The PDK used here is IHP SG13G2 with a modified .lib file: the timing, capacitance and power values were changed, while the .lef, .gds and wire RC files are unchanged. All results below are for the modified .lib, and differ from what the original PDK gives.

File: src/rtl/uart_rx_os16.sv
// 8N1 UART receiver driven by a shared 16x-baud tick strobe.
// Synchronises rx, validates the start bit at mid-bit, samples data at bit centres, checks the stop bit.
module uart_rx_os16 #(
   parameter int DBIT    = 8,
   parameter int SB_TICK = 16
) (
   input  logic            clk,
   input  logic            rst,
   input  logic            s_tick,
   input  logic            rx,
   output logic [DBIT-1:0] rx_data,
   output logic            rx_done,
   output logic            frame_err,
   output logic            busy
);

   localparam int BW = (DBIT > 1) ? $clog2(DBIT) : 1;

   typedef enum logic [2:0] {
      IDLE,
      START,
      DATA,
      STOP,
      WAIT_IDLE
   } state_t;

   state_t          state_q;
   logic            sync1_q;
   logic            rx_s_q;
   logic [3:0]      tick_cnt_q;
   logic [BW-1:0]   bit_cnt_q;
   logic [DBIT-1:0] shreg_q;
   logic [DBIT-1:0] rx_data_q;
   logic            rx_done_q;
   logic            frame_err_q;

   always_ff @(posedge clk) begin
      if (rst) begin
         state_q     <= IDLE;
         sync1_q     <= 1'b1;
         rx_s_q      <= 1'b1;
         tick_cnt_q  <= '0;
         bit_cnt_q   <= '0;
         shreg_q     <= '0;
         rx_data_q   <= '0;
         rx_done_q   <= 1'b0;
         frame_err_q <= 1'b0;
      end else begin
         sync1_q     <= rx;
         rx_s_q      <= sync1_q;
         rx_done_q   <= 1'b0;
         frame_err_q <= 1'b0;
         case (state_q)
            IDLE: begin
               if (!rx_s_q) begin
                  tick_cnt_q <= '0;
                  state_q    <= START;
               end
            end
            START: begin
               if (s_tick) begin
                  if (tick_cnt_q == 4'd7) begin
                     // Line high at mid start bit means a glitch: drop it silently.
                     if (!rx_s_q) begin
                        tick_cnt_q <= '0;
                        bit_cnt_q  <= '0;
                        state_q    <= DATA;
                     end else begin
                        state_q <= IDLE;
                     end
                  end else begin
                     tick_cnt_q <= tick_cnt_q + 4'd1;
                  end
               end
            end
            DATA: begin
               if (s_tick) begin
                  if (tick_cnt_q == 4'd15) begin
                     tick_cnt_q <= '0;
                     shreg_q    <= {rx_s_q, shreg_q[DBIT-1:1]};
                     if (bit_cnt_q == BW'(DBIT - 1)) begin
                        state_q <= STOP;
                     end else begin
                        bit_cnt_q <= bit_cnt_q + 1'b1;
                     end
                  end else begin
                     tick_cnt_q <= tick_cnt_q + 4'd1;
                  end
               end
            end
            STOP: begin
               if (s_tick) begin
                  if (tick_cnt_q == 4'(SB_TICK - 1)) begin
                     if (rx_s_q) begin
                        rx_data_q <= shreg_q;
                        rx_done_q <= 1'b1;
                        state_q   <= IDLE;
                     end else begin
                        frame_err_q <= 1'b1;
                        state_q     <= WAIT_IDLE;
                     end
                  end else begin
                     tick_cnt_q <= tick_cnt_q + 4'd1;
                  end
               end
            end
            WAIT_IDLE: begin
               // A held-low line (break) must not look like a fresh start bit.
               if (rx_s_q) begin
                  state_q <= IDLE;
               end
            end
            default: state_q <= IDLE;
         endcase
      end
   end

   assign rx_data   = rx_data_q;
   assign rx_done   = rx_done_q;
   assign frame_err = frame_err_q;
   assign busy      = (state_q != IDLE);

endmodule
File: config.mk
export PLATFORM = ihp-sg13g2
export DESIGN_NAME = uart_rx_os16
export DESIGN_NICKNAME = d
export VERILOG_FILES = /design/src/rtl/uart_rx_os16.sv
export SDC_FILE = /design/constraint.sdc
export NUM_CORES = 1
export LEC_CHECK = 0
export BUFFER_PORTS_ARGS = -buffer_cell sg13g2_buf_2
export CORE_AREA = 25 25 94 131
export CTS_BUF_LIST = sg13g2_buf_2
export DETAILED_ROUTE_END_ITERATION = 10
export DIE_AREA = 0 0 119 156
export GPL_TIMING_DRIVEN = 0
export HOLD_SLACK_MARGIN = 0.1
export LIB_FILES = /design/modified/sg13g2_stdcell_typ_1p20V_25C.lib
export SLEW_MARGIN = 20
export SYNTH_ARGS = -nofsm -noshare
export SYNTH_HDL_FRONTEND = slang
export SYNTH_SLANG_ARGS = --single-unit
File: constraint.sdc
create_clock -name clk -period 1.6 [get_ports clk]
set_input_delay 0.24 -clock clk [delete_from_list [all_inputs] [get_ports clk]]
set_output_delay 0.24 -clock clk [all_outputs]
set_load 0.02 [all_outputs]
File: ihp-sg13g2_excerpts/config.mk
# From ihp-sg13g2/config.mk (excerpt)
# The design's config.mk overrides what is set with ?=.
export DONT_USE_CELLS += \
sg13g2_lgcp_1 \
sg13g2_sighold \
sg13g2_slgcp_1 \
sg13g2_dfrbp_2
export IO_PLACER_V ?= Metal2
export IO_PLACER_H ?= Metal3
export CORE_MARGIN ?= 17.5
export PLACE_DENSITY ?= 0.65
export MIN_ROUTING_LAYER    ?= Metal2
export MAX_ROUTING_LAYER    ?= Metal5
File: ihp-sg13g2_excerpts/tech.lef
# From ihp-sg13g2/lef/sg13g2_tech.lef (excerpt)
LAYER Metal1
  TYPE ROUTING ;
  DIRECTION HORIZONTAL ;
  PITCH 0.42 ;
  WIDTH 0.16 ;
END Metal1
LAYER Metal2
  TYPE ROUTING ;
  DIRECTION VERTICAL ;
  PITCH 0.48 ;
  WIDTH 0.20 ;
END Metal2
LAYER Metal3
  TYPE ROUTING ;
  DIRECTION HORIZONTAL ;
  PITCH 0.42 ;
  WIDTH 0.20 ;
END Metal3
LAYER Metal4
  TYPE ROUTING ;
  DIRECTION VERTICAL ;
  PITCH 0.48 ;
  WIDTH 0.20 ;
END Metal4
LAYER Metal5
  TYPE ROUTING ;
  DIRECTION HORIZONTAL ;
  PITCH 0.42 ;
  WIDTH 0.20 ;
END Metal5
# From ihp-sg13g2/lef/sg13g2_stdcell.lef (excerpt)
SITE CoreSite
  CLASS CORE ;
  SIZE 0.48 BY 3.78 ;
END CoreSite
File: ihp-sg13g2_excerpts/setRC.tcl
# From ihp-sg13g2/setRC.tcl (excerpt)
# Resistance in kohm and capacitance in pF, per um of wire. Final timing uses extracted values instead.
set_layer_rc -layer Metal2 -resistance 2.53519E-03 -capacitance 1.69121E-04
set_layer_rc -layer Metal3 -resistance 1.54329E-03 -capacitance 1.82832E-04
set_layer_rc -layer Metal4 -resistance 6.31424E-04 -capacitance 1.66454E-04
set_layer_rc -layer Metal5 -resistance 6.84051E-04 -capacitance 8.57431E-05
set_wire_rc -signal -resistance 2.07259E-03 -capacitance 1.73072E-04
set_wire_rc -clock -resistance 2.48603E-03 -capacitance 1.44812E-04
File: ihp-sg13g2_excerpts/modified/cells.lib
/* modified .lib: these are not the original PDK's values */
/* An excerpt, not the whole library; the values are the modified ones that the flow read. It holds,
   for a selection of cell families, the type with the most total area after synthesis of run 1. It
   also covers part of the worst setup path after synthesis of run 1. Delay tables are given for
   some arcs of that path, cut to the rows and columns near its slews and loads. Where several
   tables fit an arc's edges, the slowest sets its delay; tables that set no delay on this path are
   left out. Further tables are examples, with their first few index points only. Other cells,
   attributes and tables are omitted. */
/* /design/modified/sg13g2_stdcell_typ_1p20V_25C.lib (modified) */
library (sg13g2_stdcell_typ_1p20V_25C) {
  delay_model : table_lookup;
  capacitive_load_unit (1,pf);
  leakage_power_unit : "1pW";
  time_unit : "1ns";
  voltage_unit : "1V";
  input_threshold_pct_fall : 50;
  input_threshold_pct_rise : 50;
  nom_voltage : 1.2;
  output_threshold_pct_fall : 50;
  output_threshold_pct_rise : 50;
  slew_lower_threshold_pct_fall : 20;
  slew_lower_threshold_pct_rise : 20;
  slew_upper_threshold_pct_fall : 80;
  slew_upper_threshold_pct_rise : 80;
  power_lut_template (POWER_7x7ds1) {
    variable_1 : input_transition_time;
    variable_2 : total_output_net_capacitance;
  }
  lu_table_template (TIMING_DELAY_7x7ds1) {
    variable_1 : input_net_transition;
    variable_2 : total_output_net_capacitance;
  }
  power_lut_template (passive_POWER_7x1ds1) {
    variable_1 : input_transition_time;
  }
  cell (sg13g2_a21o_1) {
    area : 12.7008;
    pin (X) {
      direction : "output";
      function : "((A1*A2)+B1)";
      max_capacitance : 0.3;
      timing () {
        related_pin : "A1";
        timing_sense : positive_unate;
        timing_type : combinational;
        when : "!B1";
        cell_fall (TIMING_DELAY_7x7ds1) {
          index_1 ("0.0966, 0.174");
          index_2 ("0.001, 0.0234");
          values ( \
            "0.157269, 0.240237", \
            "0.183184, 0.268424" \
          );
        }
      }
    }
    pin (A1) {
      direction : "input";
      capacitance : 0.00323392;
    }
    pin (A2) {
      direction : "input";
      capacitance : 0.00334073;
    }
    pin (B1) {
      direction : "input";
      capacitance : 0.00313164;
    }
  }
  cell (sg13g2_a21oi_1) {
    area : 9.072;
    cell_leakage_power : 123.635;
    pin (Y) {
      direction : "output";
      function : "!((A1*A2)+B1)";
      max_capacitance : 0.3;
      internal_power () {
        related_pin : "B1";
        rise_power (POWER_7x7ds1) {
          index_1 ("0.0186, 0.0966, 0.174");
          index_2 ("0.001, 0.0234");
          values ( \
            "0.00262369, 0.00314717", \
            "0.00255414, 0.00285601", \
            "0.00273431, 0.00276645" \
          );
        }
      }
    }
    pin (A1) {
      direction : "input";
      capacitance : 0.00358656;
    }
    pin (A2) {
      direction : "input";
      capacitance : 0.00362889;
    }
    pin (B1) {
      direction : "input";
      capacitance : 0.00342517;
    }
  }
  cell (sg13g2_and2_1) {
    area : 9.072;
    cell_leakage_power : 129.353;
    pin (X) {
      direction : "output";
      function : "(A*B)";
      max_capacitance : 0.3;
      timing () {
        related_pin : "A";
        timing_sense : positive_unate;
        timing_type : combinational;
        cell_rise (TIMING_DELAY_7x7ds1) {
          index_1 ("0.0186, 0.0966, 0.174");
          index_2 ("0.001, 0.0234, 0.039");
          values ( \
            "0.0722643, 0.147239, 0.194876", \
            "0.107351, 0.183387, 0.23094", \
            "0.130376, 0.207313, 0.255112" \
          );
        }
      }
    }
    pin (A) {
      direction : "input";
      capacitance : 0.00310192;
    }
    pin (B) {
      direction : "input";
      capacitance : 0.00309407;
    }
  }
  cell (sg13g2_buf_1) {
    area : 7.2576;
    cell_leakage_power : 145.618;
    pin (X) {
      direction : "output";
      function : "A";
      max_capacitance : 0.3;
      timing () {
        related_pin : "A";
        timing_sense : positive_unate;
        timing_type : combinational;
        cell_rise (TIMING_DELAY_7x7ds1) {
          index_1 ("0.0186, 0.0966");
          index_2 ("0.001, 0.0234");
          values ( \
            "0.057156, 0.132612", \
            "0.0954204, 0.171612" \
          );
        }
      }
    }
    pin (A) {
      direction : "input";
      capacitance : 0.00319138;
    }
  }
  cell (sg13g2_dfrbpq_1) {
    area : 48.9888;
    cell_leakage_power : 459.464;
    pin (Q) {
      direction : "output";
      function : "IQ";
      max_capacitance : 0.3;
      timing () {
        related_pin : "CLK";
        timing_sense : non_unate;
        timing_type : rising_edge;
        cell_rise (TIMING_DELAY_7x7ds1) {
          index_1 ("0.0186, 0.0966");
          index_2 ("0.001, 0.0234");
          values ( \
            "0.200079, 0.283592", \
            "0.24817, 0.332419" \
          );
        }
      }
    }
    pin (CLK) {
      direction : "input";
      capacitance : 0.00307434;
      internal_power () {
        rise_power (passive_POWER_7x1ds1) {
          index_1 ("0.0186, 0.0966");
          values ( \
            "0.0101631, 0.00980766" \
          );
        }
      }
    }
    pin (D) {
      direction : "input";
      capacitance : 0.00157578;
    }
    pin (RESET_B) {
      direction : "input";
      capacitance : 0.00564619;
    }
    ff (IQ,IQN) {
      clear : "RESET_B'";
      clocked_on : "CLK";
      next_state : "D";
    }
  }
  cell (sg13g2_inv_1) {
    area : 5.4432;
    cell_leakage_power : 68.0435;
    pin (Y) {
      direction : "output";
      function : "!(A)";
      max_capacitance : 0.3;
      timing () {
        related_pin : "A";
        timing_sense : negative_unate;
        timing_type : combinational;
        cell_rise (TIMING_DELAY_7x7ds1) {
          index_1 ("0.0186, 0.0966, 0.174");
          index_2 ("0.001, 0.0234");
          values ( \
            "0.0238551, 0.0984804", \
            "0.0462067, 0.14776", \
            "0.0573728, 0.186795" \
          );
        }
      }
    }
    pin (A) {
      direction : "input";
      capacitance : 0.00358431;
    }
  }
  cell (sg13g2_mux2_1) {
    area : 18.144;
    cell_leakage_power : 209.388;
    pin (X) {
      direction : "output";
      function : "(!S*A0)+(S*A1)";
      max_capacitance : 0.3;
      timing () {
        related_pin : "S";
        timing_sense : negative_unate;
        timing_type : combinational;
        when : "(A0 * !A1)";
        cell_fall (TIMING_DELAY_7x7ds1) {
          index_1 ("0.0966, 0.174, 0.3294");
          index_2 ("0.001, 0.0234");
          values ( \
            "0.263148, 0.364135", \
            "0.295697, 0.396504", \
            "0.342386, 0.443337" \
          );
        }
      }
    }
    pin (A0) {
      direction : "input";
      capacitance : 0.00314202;
    }
    pin (A1) {
      direction : "input";
      capacitance : 0.00325961;
    }
    pin (S) {
      direction : "input";
      capacitance : 0.00570685;
    }
  }
  cell (sg13g2_nand2_1) {
    area : 7.2576;
    cell_leakage_power : 77.1833;
    pin (Y) {
      direction : "output";
      function : "!(A*B)";
      max_capacitance : 0.3;
      internal_power () {
        related_pin : "B";
        rise_power (POWER_7x7ds1) {
          index_1 ("0.0186, 0.0966, 0.174");
          index_2 ("0.001, 0.0234, 0.039");
          values ( \
            "0.00270459, 0.00290915, 0.00287493", \
            "0.00249308, 0.00272041, 0.00272762", \
            "0.00265438, 0.00263491, 0.00268636" \
          );
        }
      }
    }
    pin (A) {
      direction : "input";
      capacitance : 0.00320338;
    }
    pin (B) {
      direction : "input";
      capacitance : 0.00330571;
    }
  }
  cell (sg13g2_nand2b_1) {
    area : 9.072;
    pin (Y) {
      direction : "output";
      function : "!(!A_N*B)";
      max_capacitance : 0.3;
      timing () {
        related_pin : "A_N";
        timing_sense : positive_unate;
        timing_type : combinational;
        cell_fall (TIMING_DELAY_7x7ds1) {
          index_1 ("0.174, 0.3294, 0.6408");
          index_2 ("0.001, 0.0234");
          values ( \
            "0.146995, 0.27106", \
            "0.182593, 0.308059", \
            "0.229754, 0.359141" \
          );
        }
      }
    }
    pin (A_N) {
      direction : "input";
      capacitance : 0.00248882;
    }
    pin (B) {
      direction : "input";
      capacitance : 0.00335816;
    }
  }
  cell (sg13g2_nand3_1) {
    area : 9.072;
    pin (Y) {
      direction : "output";
      function : "!(A*B*C)";
      max_capacitance : 0.3;
      timing () {
        related_pin : "C";
        timing_sense : negative_unate;
        timing_type : combinational;
        cell_fall (TIMING_DELAY_7x7ds1) {
          index_1 ("0.0186, 0.0966, 0.174");
          index_2 ("0.001, 0.0234");
          values ( \
            "0.0731534, 0.246417", \
            "0.106103, 0.286417", \
            "0.127858, 0.320234" \
          );
        }
      }
    }
    pin (A) {
      direction : "input";
      capacitance : 0.00319654;
    }
    pin (B) {
      direction : "input";
      capacitance : 0.00334053;
    }
    pin (C) {
      direction : "input";
      capacitance : 0.00330688;
    }
  }
  cell (sg13g2_nor2_1) {
    area : 7.2576;
    cell_leakage_power : 86.2404;
    pin (Y) {
      direction : "output";
      function : "!(A+B)";
      max_capacitance : 0.3;
      timing () {
        related_pin : "A";
        timing_sense : negative_unate;
        timing_type : combinational;
        cell_rise (TIMING_DELAY_7x7ds1) {
          index_1 ("0.0186, 0.0966, 0.174");
          index_2 ("0.001, 0.0234");
          values ( \
            "0.0419479, 0.172917", \
            "0.0656106, 0.20404", \
            "0.078468, 0.231196" \
          );
        }
      }
    }
    pin (A) {
      direction : "input";
      capacitance : 0.00380085;
    }
    pin (B) {
      direction : "input";
      capacitance : 0.00364882;
    }
  }
  cell (sg13g2_o21ai_1) {
    area : 9.072;
    cell_leakage_power : 93.7136;
    pin (Y) {
      direction : "output";
      function : "!((A1+A2)*B1)";
      max_capacitance : 0.3;
      timing () {
        related_pin : "A1";
        timing_sense : negative_unate;
        timing_type : combinational;
        cell_rise (TIMING_DELAY_7x7ds1) {
          index_1 ("0.0186, 0.0966, 0.174");
          index_2 ("0.001, 0.0234, 0.039");
          values ( \
            "0.0949149, 0.31755, 0.469997", \
            "0.135395, 0.363565, 0.516414", \
            "0.161715, 0.402946, 0.556355" \
          );
        }
      }
    }
    pin (A1) {
      direction : "input";
      capacitance : 0.00340527;
    }
    pin (A2) {
      direction : "input";
      capacitance : 0.00337401;
    }
    pin (B1) {
      direction : "input";
      capacitance : 0.00324173;
    }
  }
  cell (sg13g2_or4_1) {
    area : 14.5152;
    cell_leakage_power : 80.6709;
    pin (X) {
      direction : "output";
      function : "(A+B+C+D)";
      max_capacitance : 0.3;
      timing () {
        related_pin : "A";
        timing_sense : positive_unate;
        timing_type : combinational;
        cell_rise (TIMING_DELAY_7x7ds1) {
          index_1 ("0.0186, 0.0966");
          index_2 ("0.001, 0.0234, 0.039");
          values ( \
            "0.0992985, 0.201671, 0.266623", \
            "0.162626, 0.264773, 0.329747" \
          );
        }
      }
    }
    pin (A) {
      direction : "input";
      capacitance : 0.00295015;
    }
    pin (B) {
      direction : "input";
      capacitance : 0.00284675;
    }
    pin (C) {
      direction : "input";
      capacitance : 0.0028094;
    }
    pin (D) {
      direction : "input";
      capacitance : 0.00271581;
    }
  }
  cell (sg13g2_tiehi) {
    area : 7.2576;
    cell_leakage_power : 42.9689;
    pin (L_HI) {
      direction : "output";
      function : "1";
    }
  }
}
(results with the modified .lib)
Cells and area after synthesis of run 1, for the excerpt's cell types.
Cells by type: dfrbpq_1 (number 30, area 1469.7 sq um); nand2_1 (number 38, area 275.8 sq um); a21oi_1 (number 23, area 208.7 sq um); nand3_1 (number 10, area 90.7 sq um); nor2_1 (number 12, area 87.1 sq um); o21ai_1 (number 7, area 63.5 sq um); nand2b_1 (number 6, area 54.4 sq um); a21o_1 (number 4, area 50.8 sq um); or4_1 (number 3, area 43.5 sq um); and2_1 (number 4, area 36.3 sq um); inv_1 (number 6, area 32.7 sq um); buf_1 (number 4, area 29.0 sq um); mux2_1 (number 1, area 18.1 sq um); tiehi (number 1, area 7.3 sq um); types not in the excerpt (10) (number 27, area 292.1 sq um); all cells (number 176, area 2759.7 sq um).

Cell delays on the worst setup path before layout of run 1. Ideal clock, no wire load.

Kind: register to register. Clock arrival at the launching flip-flop: 0.0000 ns.

Arc by arc: dfrbpq_1 (timing arc CLK -> Q, transitions rise -> rise, slew at the input 0.0000 ns, fanout 5, load 0.0174 pF, arc delay 0.2497 ns); nand3_1 (timing arc C -> Y, transitions rise -> fall, slew at the input 0.1027 ns, fanout 4, load 0.0130 pF, arc delay 0.2052 ns); nand2b_1 (timing arc A_N -> Y, transitions fall -> fall, slew at the input 0.1757 ns, fanout 4, load 0.0139 pF, arc delay 0.2190 ns); a21o_1 (timing arc A1 -> X, transitions fall -> fall, slew at the input 0.1216 ns, fanout 2, load 0.0066 pF, arc delay 0.1867 ns); nor2_1 (timing arc A -> Y, transitions fall -> rise, slew at the input 0.0496 ns, fanout 2, load 0.0093 pF, arc delay 0.1007 ns); mux2_1 (timing arc S -> X, transitions rise -> fall, slew at the input 0.1042 ns, fanout 1, load 0.0016 pF, arc delay 0.2690 ns).

Arrival: 1.2304 ns. Data required time: 1.4364 ns. Slack: 0.2060 ns.

(results with the modified .lib)
==> results.md, run 1 <==
- Routed len/inst: 21.0 um
- Final min period: 1.54 ns
- Clock Pin Slew Worst Setup and Hold Paths: 0.07 ns
- Critical path buffers and inverters: 1
- Total congestion overflow: 0
- Final setup fails: 0
- Maximum clock frequency: 648 MHz
- Finished Core Util: 0.487
- Worst-case reg-to-reg path depth: 6
- Post-DP Area: 3160 um2
- Clock latency on the worst-skew pair: 0.31 ns
- Worst hold path depth: 2
- Worst-margin pin slew: 0.325 ns
- Crit-path leading delay family: simple AND/OR/NAND/NOR gates
- GRT Total Usage: 0.0403
- Relative slew slack: 0.871
- Slew Limit Fails: 0
- Crit path kind: register to register
- Largest net degree at the start of global routing: 9
- Max-fanout violation count: 0
- Drt pass-1 iters: 4
- Power per Cell Area: 378 nW/um2
- Period utilization: 0.965
- Site Rows: 27
- Peak VDD IR: about 2.2 mV
- First-pass GRT wire length: 7.88 mm
- Mapped Cells: approximately 180
- Clk buf depth: 2
- CP Launch Type: register
- N_taps: 0
- Final hold viol count: 0
- Synth Register Bits: 30
- Area grow syn2layout: 22.8%
- Mapped Area: 2760 um2
- Post-synthesis sequential area ratio: 0.533
- Antenna cells: 0
- Worst Hold Path EP: sync1_q
- Initial antenna violation count: 0
- Gpl congestion: 0.474
- Layout Nets: 249
- Starting Density: 0.397
- CP max-delay cell: dfrbpq_1
- Routed WL: 5.15 mm
- Core ar.: ~7000 um2
- Multi-input logic area: between 1000 and 1500 um2
- H-tree Lvls: 3
- Post-route cell area: 3390 um2
- Die Y: 156 um
- Worst r2r dst: state_q[0]
- Hold path startpoint: rx
- FF/Latch Area: 1470 um2
- Full die area: 18600 um2
- Vias in the first global route: 1280
- Req. time, crit path: 1.77 ns
- Most used DFF post-synth: dfrbpq_1
- Final ANT Viol Nets: 0
- Clk sinks: 30
- CTS buffer count: 9
- Via/cell ratio: 5.57
- Min-Delay Path Class: input pin to register
- Clock Skews: 0.0110 ns
- Hpwl dp: 3.81 mm
- Reg-to-Reg Start: tick_cnt_q[1]
- DRT iter0 DRCs: between 100 and 150
- Setup crit end kind: register
- I/O Pins: 15
- Worst Path Arrival: 1.71 ns
- Largest fanout on the critical path: 5
- CP max stage delay: 0.32 ns
- Setup slack, reg-to-reg: 0.06 ns
- CP startpoint: tick_cnt_q[1]
- CTS tree: done
- Root Buffer Master: buf_2
- # port buffers: 14
- Vias: 1364
- Static Leakage: 181 nW
- Synth unique cells: 24
- MaxCap Viol Count: 0
- Filler cells: 438
- Ratio of cells with drive above 1 in the final layout: 0.176
- Synthesized area per cell: 15.7 um2
- Post-CTS Hold Buffers: 0
- Chip width: 119 um
- Syn. warnings: 1
- DRC: 0
- Cell Chain, Critical Path: nand3_1 -> buf_4 -> nand2b_2 -> a21o_1 -> nor2_1 -> mux2_1
- Status: finished clean
-- layout make-up --
cell class	instances	share of cell area
clock inverters	2	0.00321
plain buffers	6	0.0171
tie cells	30	0.0642
clock buffers	9	0.0241
flip-flops and latches	30	0.435
inverters	6	0.00964
multi-input cells	133	0.365
repair buffers	29	0.0819
-- sequential cells by signal (all words and copies together), names as in the netlist --
| signal | count |
|---|---|
| sync1_q | 1 |
| frame_err | 1 |
| rx_data | 8 |
| bit_cnt_q | 3 |
| rx_s_q | 1 |
| tick_cnt_q | 4 |
| rx_done | 1 |
| state_q | 3 |
| shreg_q | 8 |
-- how the worst max path moves through the flow --
stage              endpoint  cells past startpoint
6_report         state_q[0]                      6
5_1_grt          state_q[0]                      6
4_1_cts        bit_cnt_q[2]                      6
3_5_place_dp     rx_data[0]                      7
3_3_place_gp     rx_data[6]                      5
2_1_floorplan    state_q[0]                      5
-- Yosys cell counts, drive strengths merged, types with 6 or more instances --
cell type  count  share of area
dfrbpq        30           0.53
nand2         40           0.11
buf            6          0.021
a21oi         23          0.076
nor3           7          0.023
nand3         10          0.033
nand2b         6          0.020
nor2          12          0.032
inv            6          0.012
o21ai          7          0.023
-- power breakdown --
group / switching [mW] / internal [mW]
Sequential: 0.00276 / 0.926
Clock: 0.195 / 0.102
Combinational: 0.0374 / 0.0163
Total: 0.235 / 1.04
-- per-stage QoR --
stage | cells | hold slack, ns | setup TNS, ns | setup slack (ns) | power, mW
final | 245 | 0.153 | 0 | 0.0557 | 1.28
after global routing | 245 | 0.123 | -0.0124 | -0.0124 | 1.33
after CTS | 241 | 0.144 | 0 | 0.00414 | 1.29
after detailed placement | 227 | 0.375 | -1.57 | -0.161 | 0.996
after global placement | 219 | 0.366 | -0.252 | -0.0333 | 0.992
after floorplan | 205 | 0.362 | 0 | 0.206 | 0.979
-- placed cells by master (no fill, tap or decap), types with 4 or more instances in the layout --
| cell | count |
|---|---|
| dfrbpq_1 | 28 |
| buf_2 | 25 |
| and2_1 | 4 |
| inv_1 | 8 |
| nand3_1 | 10 |
| or2_1 | 4 |
| nand2_1 | 37 |
| a21o_1 | 4 |
| nor3_1 | 6 |
| nor2_1 | 10 |
| a21oi_1 | 23 |
| buf_4 | 5 |
| o21ai_1 | 7 |
| tiehi | 30 |
| buf_1 | 13 |
-- kinds of logic (layout without fill, tap and decap cells) --
kind of cell | Yosys count | after routing | synth area share
simple gates | 95 | 95 | 0.294
flops | 30 | 30 | 0.533
other cells | 1 | 30 | 0.00263
mux | 1 | 1 | 0.00657
buf+inv | 12 | 52 | 0.0329
compound gates | 37 | 37 | 0.131
-- repair_timing --
item                                    in CTS  in global routing
pin swaps                                    4                  6
setup buffers                                3                  4
endpoints found under the setup margin      20                 24
resized for setup                            5                 12
-- per-layer routing --
metal,global-route usage,vias up,wire length [um]
Metal1,-,734,-
Metal2,0.115,575,2940
Metal3,0.0524,55,1850
Metal4,0.00179,0,369
Metal5,0,-,0
Note: power is estimated with default switching activity, not from simulation.
==> inputs of run 2 (changes only) <==
GPL_TIMING_DRIVEN = not set   (was 0)
TNS_END_PERCENT = 30   (was not set)
clock period = 1.3 ns   (was 1.6 ns; I/O delays follow)
(results with the modified .lib)
==> run 2 against run 1 <==
The run now ends with setup timing unresolved. Sequential share of layout area fell by 3.8 points. First-iteration DRC count fell by 6.9%. Die area did not move. Sequential power rose by 23%. Design area rose by 10%. Global-route usage rose by 0.094 points. Register-to-register slack got worse by 0.17 ns. Critical path depth fell by 1. Count of clock-buffer cells in the layout did not move.
==> results.md, run 2 (synthesis results as in run 1) <==
- Cell Chain, Critical Path: nand3_1 -> nand2b_2 -> a21o_1 -> or4_1 -> o21ai_1
- # port buffers: 14 (unchanged)
- Largest net degree at the start of global routing: 9 (unchanged)
- Clock Skews: 0.0166 ns (+0.00565 ns)
- Starting Density: 0.397 (unchanged)
- Drt pass-1 iters: 5 (+1)
- Metal4 usage: 0 (-0.00179)
- Commonest non-fill, non-tap cell in the layout: buf_1
- Clk sinks: 30 (unchanged)
- Initial antenna violation count: 0 (unchanged)
- Chip width: 119 um (unchanged)
- Most used routing layer: Metal2
- Routed WL: 5.26 mm (+2.0%)
- Filler cells: 423 (-3.4%)
- Metal4 Wirelength: 122 um (-67%)
- Antenna cells: 0 (unchanged)
- CP max-delay cell: or4_1
- Clk buf depth: 2 (unchanged)
- Routed len/inst: 18.3 um (-13%)
- CTS buffer count: 9 (unchanged)
- CTS tree: done
- Reg-to-Reg Start: tick_cnt_q[1]
- Site Rows: 27 (unchanged)
- Worst Hold Path EP: frame_err
- Full die area: 18600 um2 (unchanged)
- Crit path kind: register to register
- CP Launch Type: register
- Min-Delay Path Class: input pin to register
- Ratio of cells with drive above 1 in the final layout: 0.206 (+0.0301)
- DRT iter0 DRCs: 122 (-6.9%)
- Clock latency on the worst-skew pair: 0.31 ns (about the same)
- Gpl congestion: 0.474 (about the same)
- Via/cell ratio: 5.11 (-8.1%)
- Root Buffer Master: buf_2
- Finished Core Util: 0.536 (+0.0488)
- MaxCap Viol Count: 0 (unchanged)
- Status: complete, but fails checks
- Final ANT Viol Nets: 0 (unchanged)
- RSZ-0062 raised after global routing: true
- Layout Nets: 286 (+15%)
- Final setup margin: -0.110 ns (-0.165 ns)
- Setup crit end kind: register
- GRT Total Usage: 0.0412 (+0.000942)
- Pre-CTS WS: -0.248 ns (-0.0875 ns)
- Clock Pin Slew Worst Setup and Hold Paths: 0.07 ns (about the same)
- Die Y: 156 um (unchanged)
- Worst r2r dst: state_q[1]
- N_taps: 0 (unchanged)
- Setup slack, reg-to-reg: -0.11 ns (-0.17 ns)
- Metal2 usage in global routing: 0.122 (+0.00664)
- CP max stage delay: 0.30 ns (-0.02 ns)
- Most frequent cells in the layout: buf_1 (46), nand2_1 (34), tiehi (30), buf_2 (30), dfrbpq_1 (24)
- First-pass GRT wire length: 8.12 mm (+3.0%)
- Req. time, crit path: 1.42 ns (-0.35 ns)
- Static Leakage: 171 nW (-5.7%)
- Metal3 wire length: 1.85 mm (+0.16%)
- Maximum clock frequency: 709 MHz (+9.5%)
- Relative slew slack: 0.888 (+0.0178)
- Period utilization: 1.08 (+0.119)
- H-tree Lvls: 3 (unchanged)
- Worst-margin pin slew: 0.280 ns (-0.0447 ns)
- Worst-case reg-to-reg path depth: 5 (-1)
- Worst hold path depth: 2 (unchanged)
- Largest fanout on the critical path: 4 (-1)
- Core ar.: 6960 um2 (unchanged)
- Total congestion overflow: 0 (unchanged)
- Final hold viol count: 0 (unchanged)
- DRC: 0 (unchanged)
- Peak VDD IR: 5.18 mV (+140%)
- Hold path startpoint: rst
- Worst Path Arrival: 1.53 ns (-0.18 ns)
- Metal2 wire length: 3.28 mm (+12%)
- Vias: 1468 (+7.6%)
- Max-fanout violation count: 0 (unchanged)
- Hpwl dp: 4.01 mm (+5.1%)
- Crit-path leading delay family: simple AND/OR/NAND/NOR gates
- Power per Cell Area: 431 nW/um2 (+14%)
- I/O Pins: 15 (unchanged)
- Final setup fails: 18 (+18)
- Failing checks: setup timing
- Area grow syn2layout: 35.1%
- Metal3 GRT Util: 0.0520 (-0.000388)
- Worst hold slack: 0.141 ns (-0.0129 ns)
- Vias in the first global route: 1321 (+3.2%)
- Critical path buffers and inverters: 0 (-1)
- Final min period: 1.41 ns (-0.135 ns)
- Slew Limit Fails: 0 (unchanged)
## run 2: cell count changes in the layout (fill, tap and decap cells not counted), sizes merged
cell	before	now
buf	44	80
inv	8	13
dlygate4sd3	0	1
## run 2: timing repair
| item | CTS | global route |
|---|---|---|
| endpoints found under the setup margin | 27 | 27 |
| setup buffers | 5 | 2 |
| hold buffers | 1 | 0 |
| pin swaps | 7 | 5 |
| hold endpoints to repair | 1 | 0 |
| resized for setup | 15 | 9 |
## run 2: worst max-delay path by stage
stage / end / cells after the start / start
floorplan: state_q[1] / 5 / tick_cnt_q[0]
finish: state_q[1] / 5 / tick_cnt_q[1]
detailed placement: state_q[1] / 5 / tick_cnt_q[2]
CTS: rx_data[3] / 8 / tick_cnt_q[0]
global route: rx_data[3] / 7 / state_q[1]
global placement: state_q[1] / 5 / tick_cnt_q[2]
## run 2: worst register-to-register path, delay by kind of cell (launching register included)
family	cells	stage delay (ns)
AND/OR/NAND/NOR	3	0.67
AO/OA/AOI/OAI	2	0.30
flip-flops	1	0.26
## run 2: where the power goes
group / internal [mW] / switching [mW]
Sequential: 1.14 / 0.00299
Clock: 0.136 / 0.252
Combinational: 0.0273 / 0.0493
## run 2: through the flow
step / instance area (um2) / power (mW) / TNS (ns) / cells
after floorplan: 2980 / 1.21 / -0.535 / 205
after global placement: 3450 / 1.24 / -1.99 / 263
after detailed placement: 3450 / 1.24 / -2.52 / 263
after CTS: 3680 / 1.62 / -1.60 / 285
after global routing: 3730 / 1.67 / -3.19 / 287
final: 3730 / 1.61 / -1.32 / 287
## run 2: per-layer routing
layer / part of all wire / vias to the layer above
Metal5: 0 / -
Metal4: 0.023 / 0
Metal3: 0.35 / 22
Metal2: 0.62 / 634
Metal1: - / 812
## run 2: final cells by class
type                       count  area [um2]  area share
sequential                    30        1480       0.397
multi-input combinational    133        1260       0.338
timing repair buffer          72         617       0.165
tie                           30         218      0.0584
clock buffer                   9        81.6      0.0219
clock inverter                 7        38.1      0.0102
inverter                       6        32.7     0.00876
==> inputs of run 3 (changes only) <==
CORE_AREA = 35 35 104 141   (was 25 25 94 131)
DIE_AREA = 0 0 139 176   (was 0 0 119 156)
(results with the modified .lib)
==> run 3 against run 2 <==
Flip-flop and latch count unchanged. Worst setup slack worse by 0.029 ns. Die area increased by 32%. Hold slack better by 0.10 ns. Fmax decreased by 2.0%. The flow still finishes with violations (setup timing). Count of clock-buffer cells in the layout is the same. Largest power group unchanged. Combinational power decreased by 3.1%. Cell count is 1.4% lower. Clock power increased by 2%.
==> results.md, run 3 (synthesis results as in run 1) <==
- Reg power frac: 0.708 (-0.003)
- Clk pwr share: 0.246 (+0.005)
- Largest net degree at the start of global routing: 9 (unchanged)
- # port buffers: 14 (unchanged)
- Clk buf depth: 2 (unchanged)
- Final setup margin: -0.139 ns (-0.0289 ns)
- Vias: 1466 (-0.14%)
- Hpwl dp: 4.17 mm (+4.2%)
- Routed len/inst: 19.8 um (+8.1%)
- Finished Core Util: 0.528 (-0.00815)
- CTS tree: done
- DRT iter0 DRCs: 56 (-54%)
- Cell-internal power: 1.30 mW (-0.19%)
- Min-Delay Path Class: input pin to register
- Initial antenna violation count: 0 (unchanged)
- Ratio of cells with drive above 1 in the final layout: 0.223 (+0.0170)
- Largest fanout on the critical path: 8 (+4)
- Starting Density: 0.394 (-0.00277)
- Routed WL: 5.60 mm (+6.6%)
- Die Y: 176 um (+13%)
- Worst-margin pin slew: 0.225 ns (-0.0546 ns)
- Sw power: 0.312 mW (+2.8%)
- Antenna cells: 0 (unchanged)
- Area grow syn2layout: 34.0%
- GRT Total Usage: 0.0325 (-0.00872)
- Commonest non-fill, non-tap cell in the layout: buf_1
- Max-fanout violation count: 0 (unchanged)
- CTS buffer count: 9 (unchanged)
- Status: complete, but fails checks
- Fin cells: 283 (-1.4%)
- DP Cell Count: 261 (-0.76%)
- Site Rows: 27 (unchanged)
- Metal3 wire length: 1.97 mm (+6.3%)
- Core ar.: 7010 um2 (+0.70%)
- RSZ-0062 raised after global routing: true
- Reg-to-Reg Start: tick_cnt_q[2]
- N_taps: 0 (unchanged)
- Failing checks: setup timing
- Peak VDD IR: 4.05 mV (-22%)
- Setup crit end kind: register
- Via/cell ratio: 5.18 (+1.3%)
- CP startpoint: tick_cnt_q[2]
- Metal2 wire length: 3.47 mm (+5.6%)
- Crit path kind: register to register
- Total congestion overflow: 0 (unchanged)
- Vias in the first global route: 1479 (+12%)
- Chip width: 139 um (+17%)
- Power per Cell Area: 436 nW/um2 (+1.2%)
- First-pass GRT wire length: 8.92 mm (+9.8%)
- MaxCap Viol Count: 0 (unchanged)
- Clock Skews: 0.0172 ns (+0.000542 ns)
- Clk sinks: 30 (unchanged)
- I/O Pins: 15 (unchanged)
- Final Total Pwr: 1.61 mW (+0.37%)
- CP Launch Type: register
- Slew Limit Fails: 0 (unchanged)
- Req. time, crit path: 1.44 ns (+0.02 ns)
- Gate power share: 0.046 (-0.002)
- Full die area: 24500 um2 (+32%)
- Net Sw Frac: 0.194 (+0.00450)
- Most frequent cells in the layout: buf_1 (37), buf_2 (35), nand2_1 (33)
- Metal4 Wirelength: 168 um (+38%)
- Drt pass-1 iters: 4 (-1)
- Worst hold slack: 0.243 ns (+0.102 ns)
- Filler cells: 439 (+3.8%)
- Hold path startpoint: rst
- TNS Setup: -1.67 ns (-0.352 ns)
- Final min period: 1.44 ns (+0.0289 ns)
- Relative slew slack: 0.910 (+0.0218)
- Final setup fails: 21 (+3)
- Static Leakage: 172 nW (+0.74%)
- Maximum clock frequency: 695 MHz (-2.0%)
- Pre-CTS WS: -0.207 ns (+0.0406 ns)
- Post-route cell area: 3700 um2 (-0.83%)
- Period utilization: 1.11 (+0.0222)
- Clock latency on the worst-skew pair: 0.31 ns (about the same)
- H-tree Lvls: 3 (unchanged)
- Clock Pin Slew Worst Setup and Hold Paths: 0.07 ns (about the same)
- Post-DP Area: 3430 um2 (-0.63%)
- Final hold viol count: 0 (unchanged)
- Layout Nets: 282 (-1.4%)
- Gpl congestion: 0.466 (-1.7%)
- DRC: 0 (unchanged)
- Root Buffer Master: buf_2
- Worst Path Arrival: 1.57 ns (+0.04 ns)
- Final ANT Viol Nets: 0 (unchanged)
[run 3: cell count changes in the layout (fill, tap and decap cells not counted), moves of 2 or more]
cell / change
nor2_1: +2
buf_2: +5
nor2_2: -2
buf_1: -9
[run 3: worst max-delay path, cell delays in order, from the launching register on]
cell and delay, ns:
dfrbpq_2 0.28, nand3_1 0.18, buf_2 0.16, nor4_2 0.12
buf_2 0.14, and2_2 0.19, nand2_1 0.10, a21oi_1 0.09
[run 3: final cells by class]
type / count / area, um2 / area share
clock buffer: 9 / 81.6 / 0.0221
clock inverter: 7 / 38.1 / 0.0103
inverter: 6 / 34.5 / 0.00932
multi-input combinational: 133 / 1260 / 0.340
sequential: 30 / 1480 / 0.400
tie: 30 / 218 / 0.0589
timing repair buffer: 68 / 588 / 0.159
[run 3: power by group through the flow]
| stage | clock (mW) | sequential [mW] | combinational (mW) |
|---|---|---|---|
| final | 0.397 | 1.14 | 0.0743 |
| after global placement | 0 | 1.16 | 0.0682 |
| after global routing | 0.447 | 1.14 | 0.0819 |
| after floorplan | 0 | 1.17 | 0.0411 |
| after CTS | 0.406 | 1.14 | 0.0720 |
| after detailed placement | 0 | 1.16 | 0.0681 |
[run 3: layer usage]
| layer | part of all wire | track usage |
|---|---|---|
| Metal4 | 0.030 | 0 |
| Metal2 | 0.62 | 0.0917 |
| Metal3 | 0.35 | 0.0436 |
| Metal5 | 0 | 0 |
[run 3: what timing repair did]
action,4_1_cts,5_1_grt
hold buffers,1,0
setup buffers,5,0
pin swaps,15,4
endpoints found under the setup margin,27,27
endpoints found under the hold margin,1,0
gates resized for setup,22,3
[run 3: worst paths after layout]
check               end  slack [ns]  cells past startpoint
max          rx_data[4]       -0.14                      7
min          state_q[1]        0.24                      3
max reg2reg  rx_data[4]       -0.14                      7
min reg2reg  rx_data[0]        0.40                      2
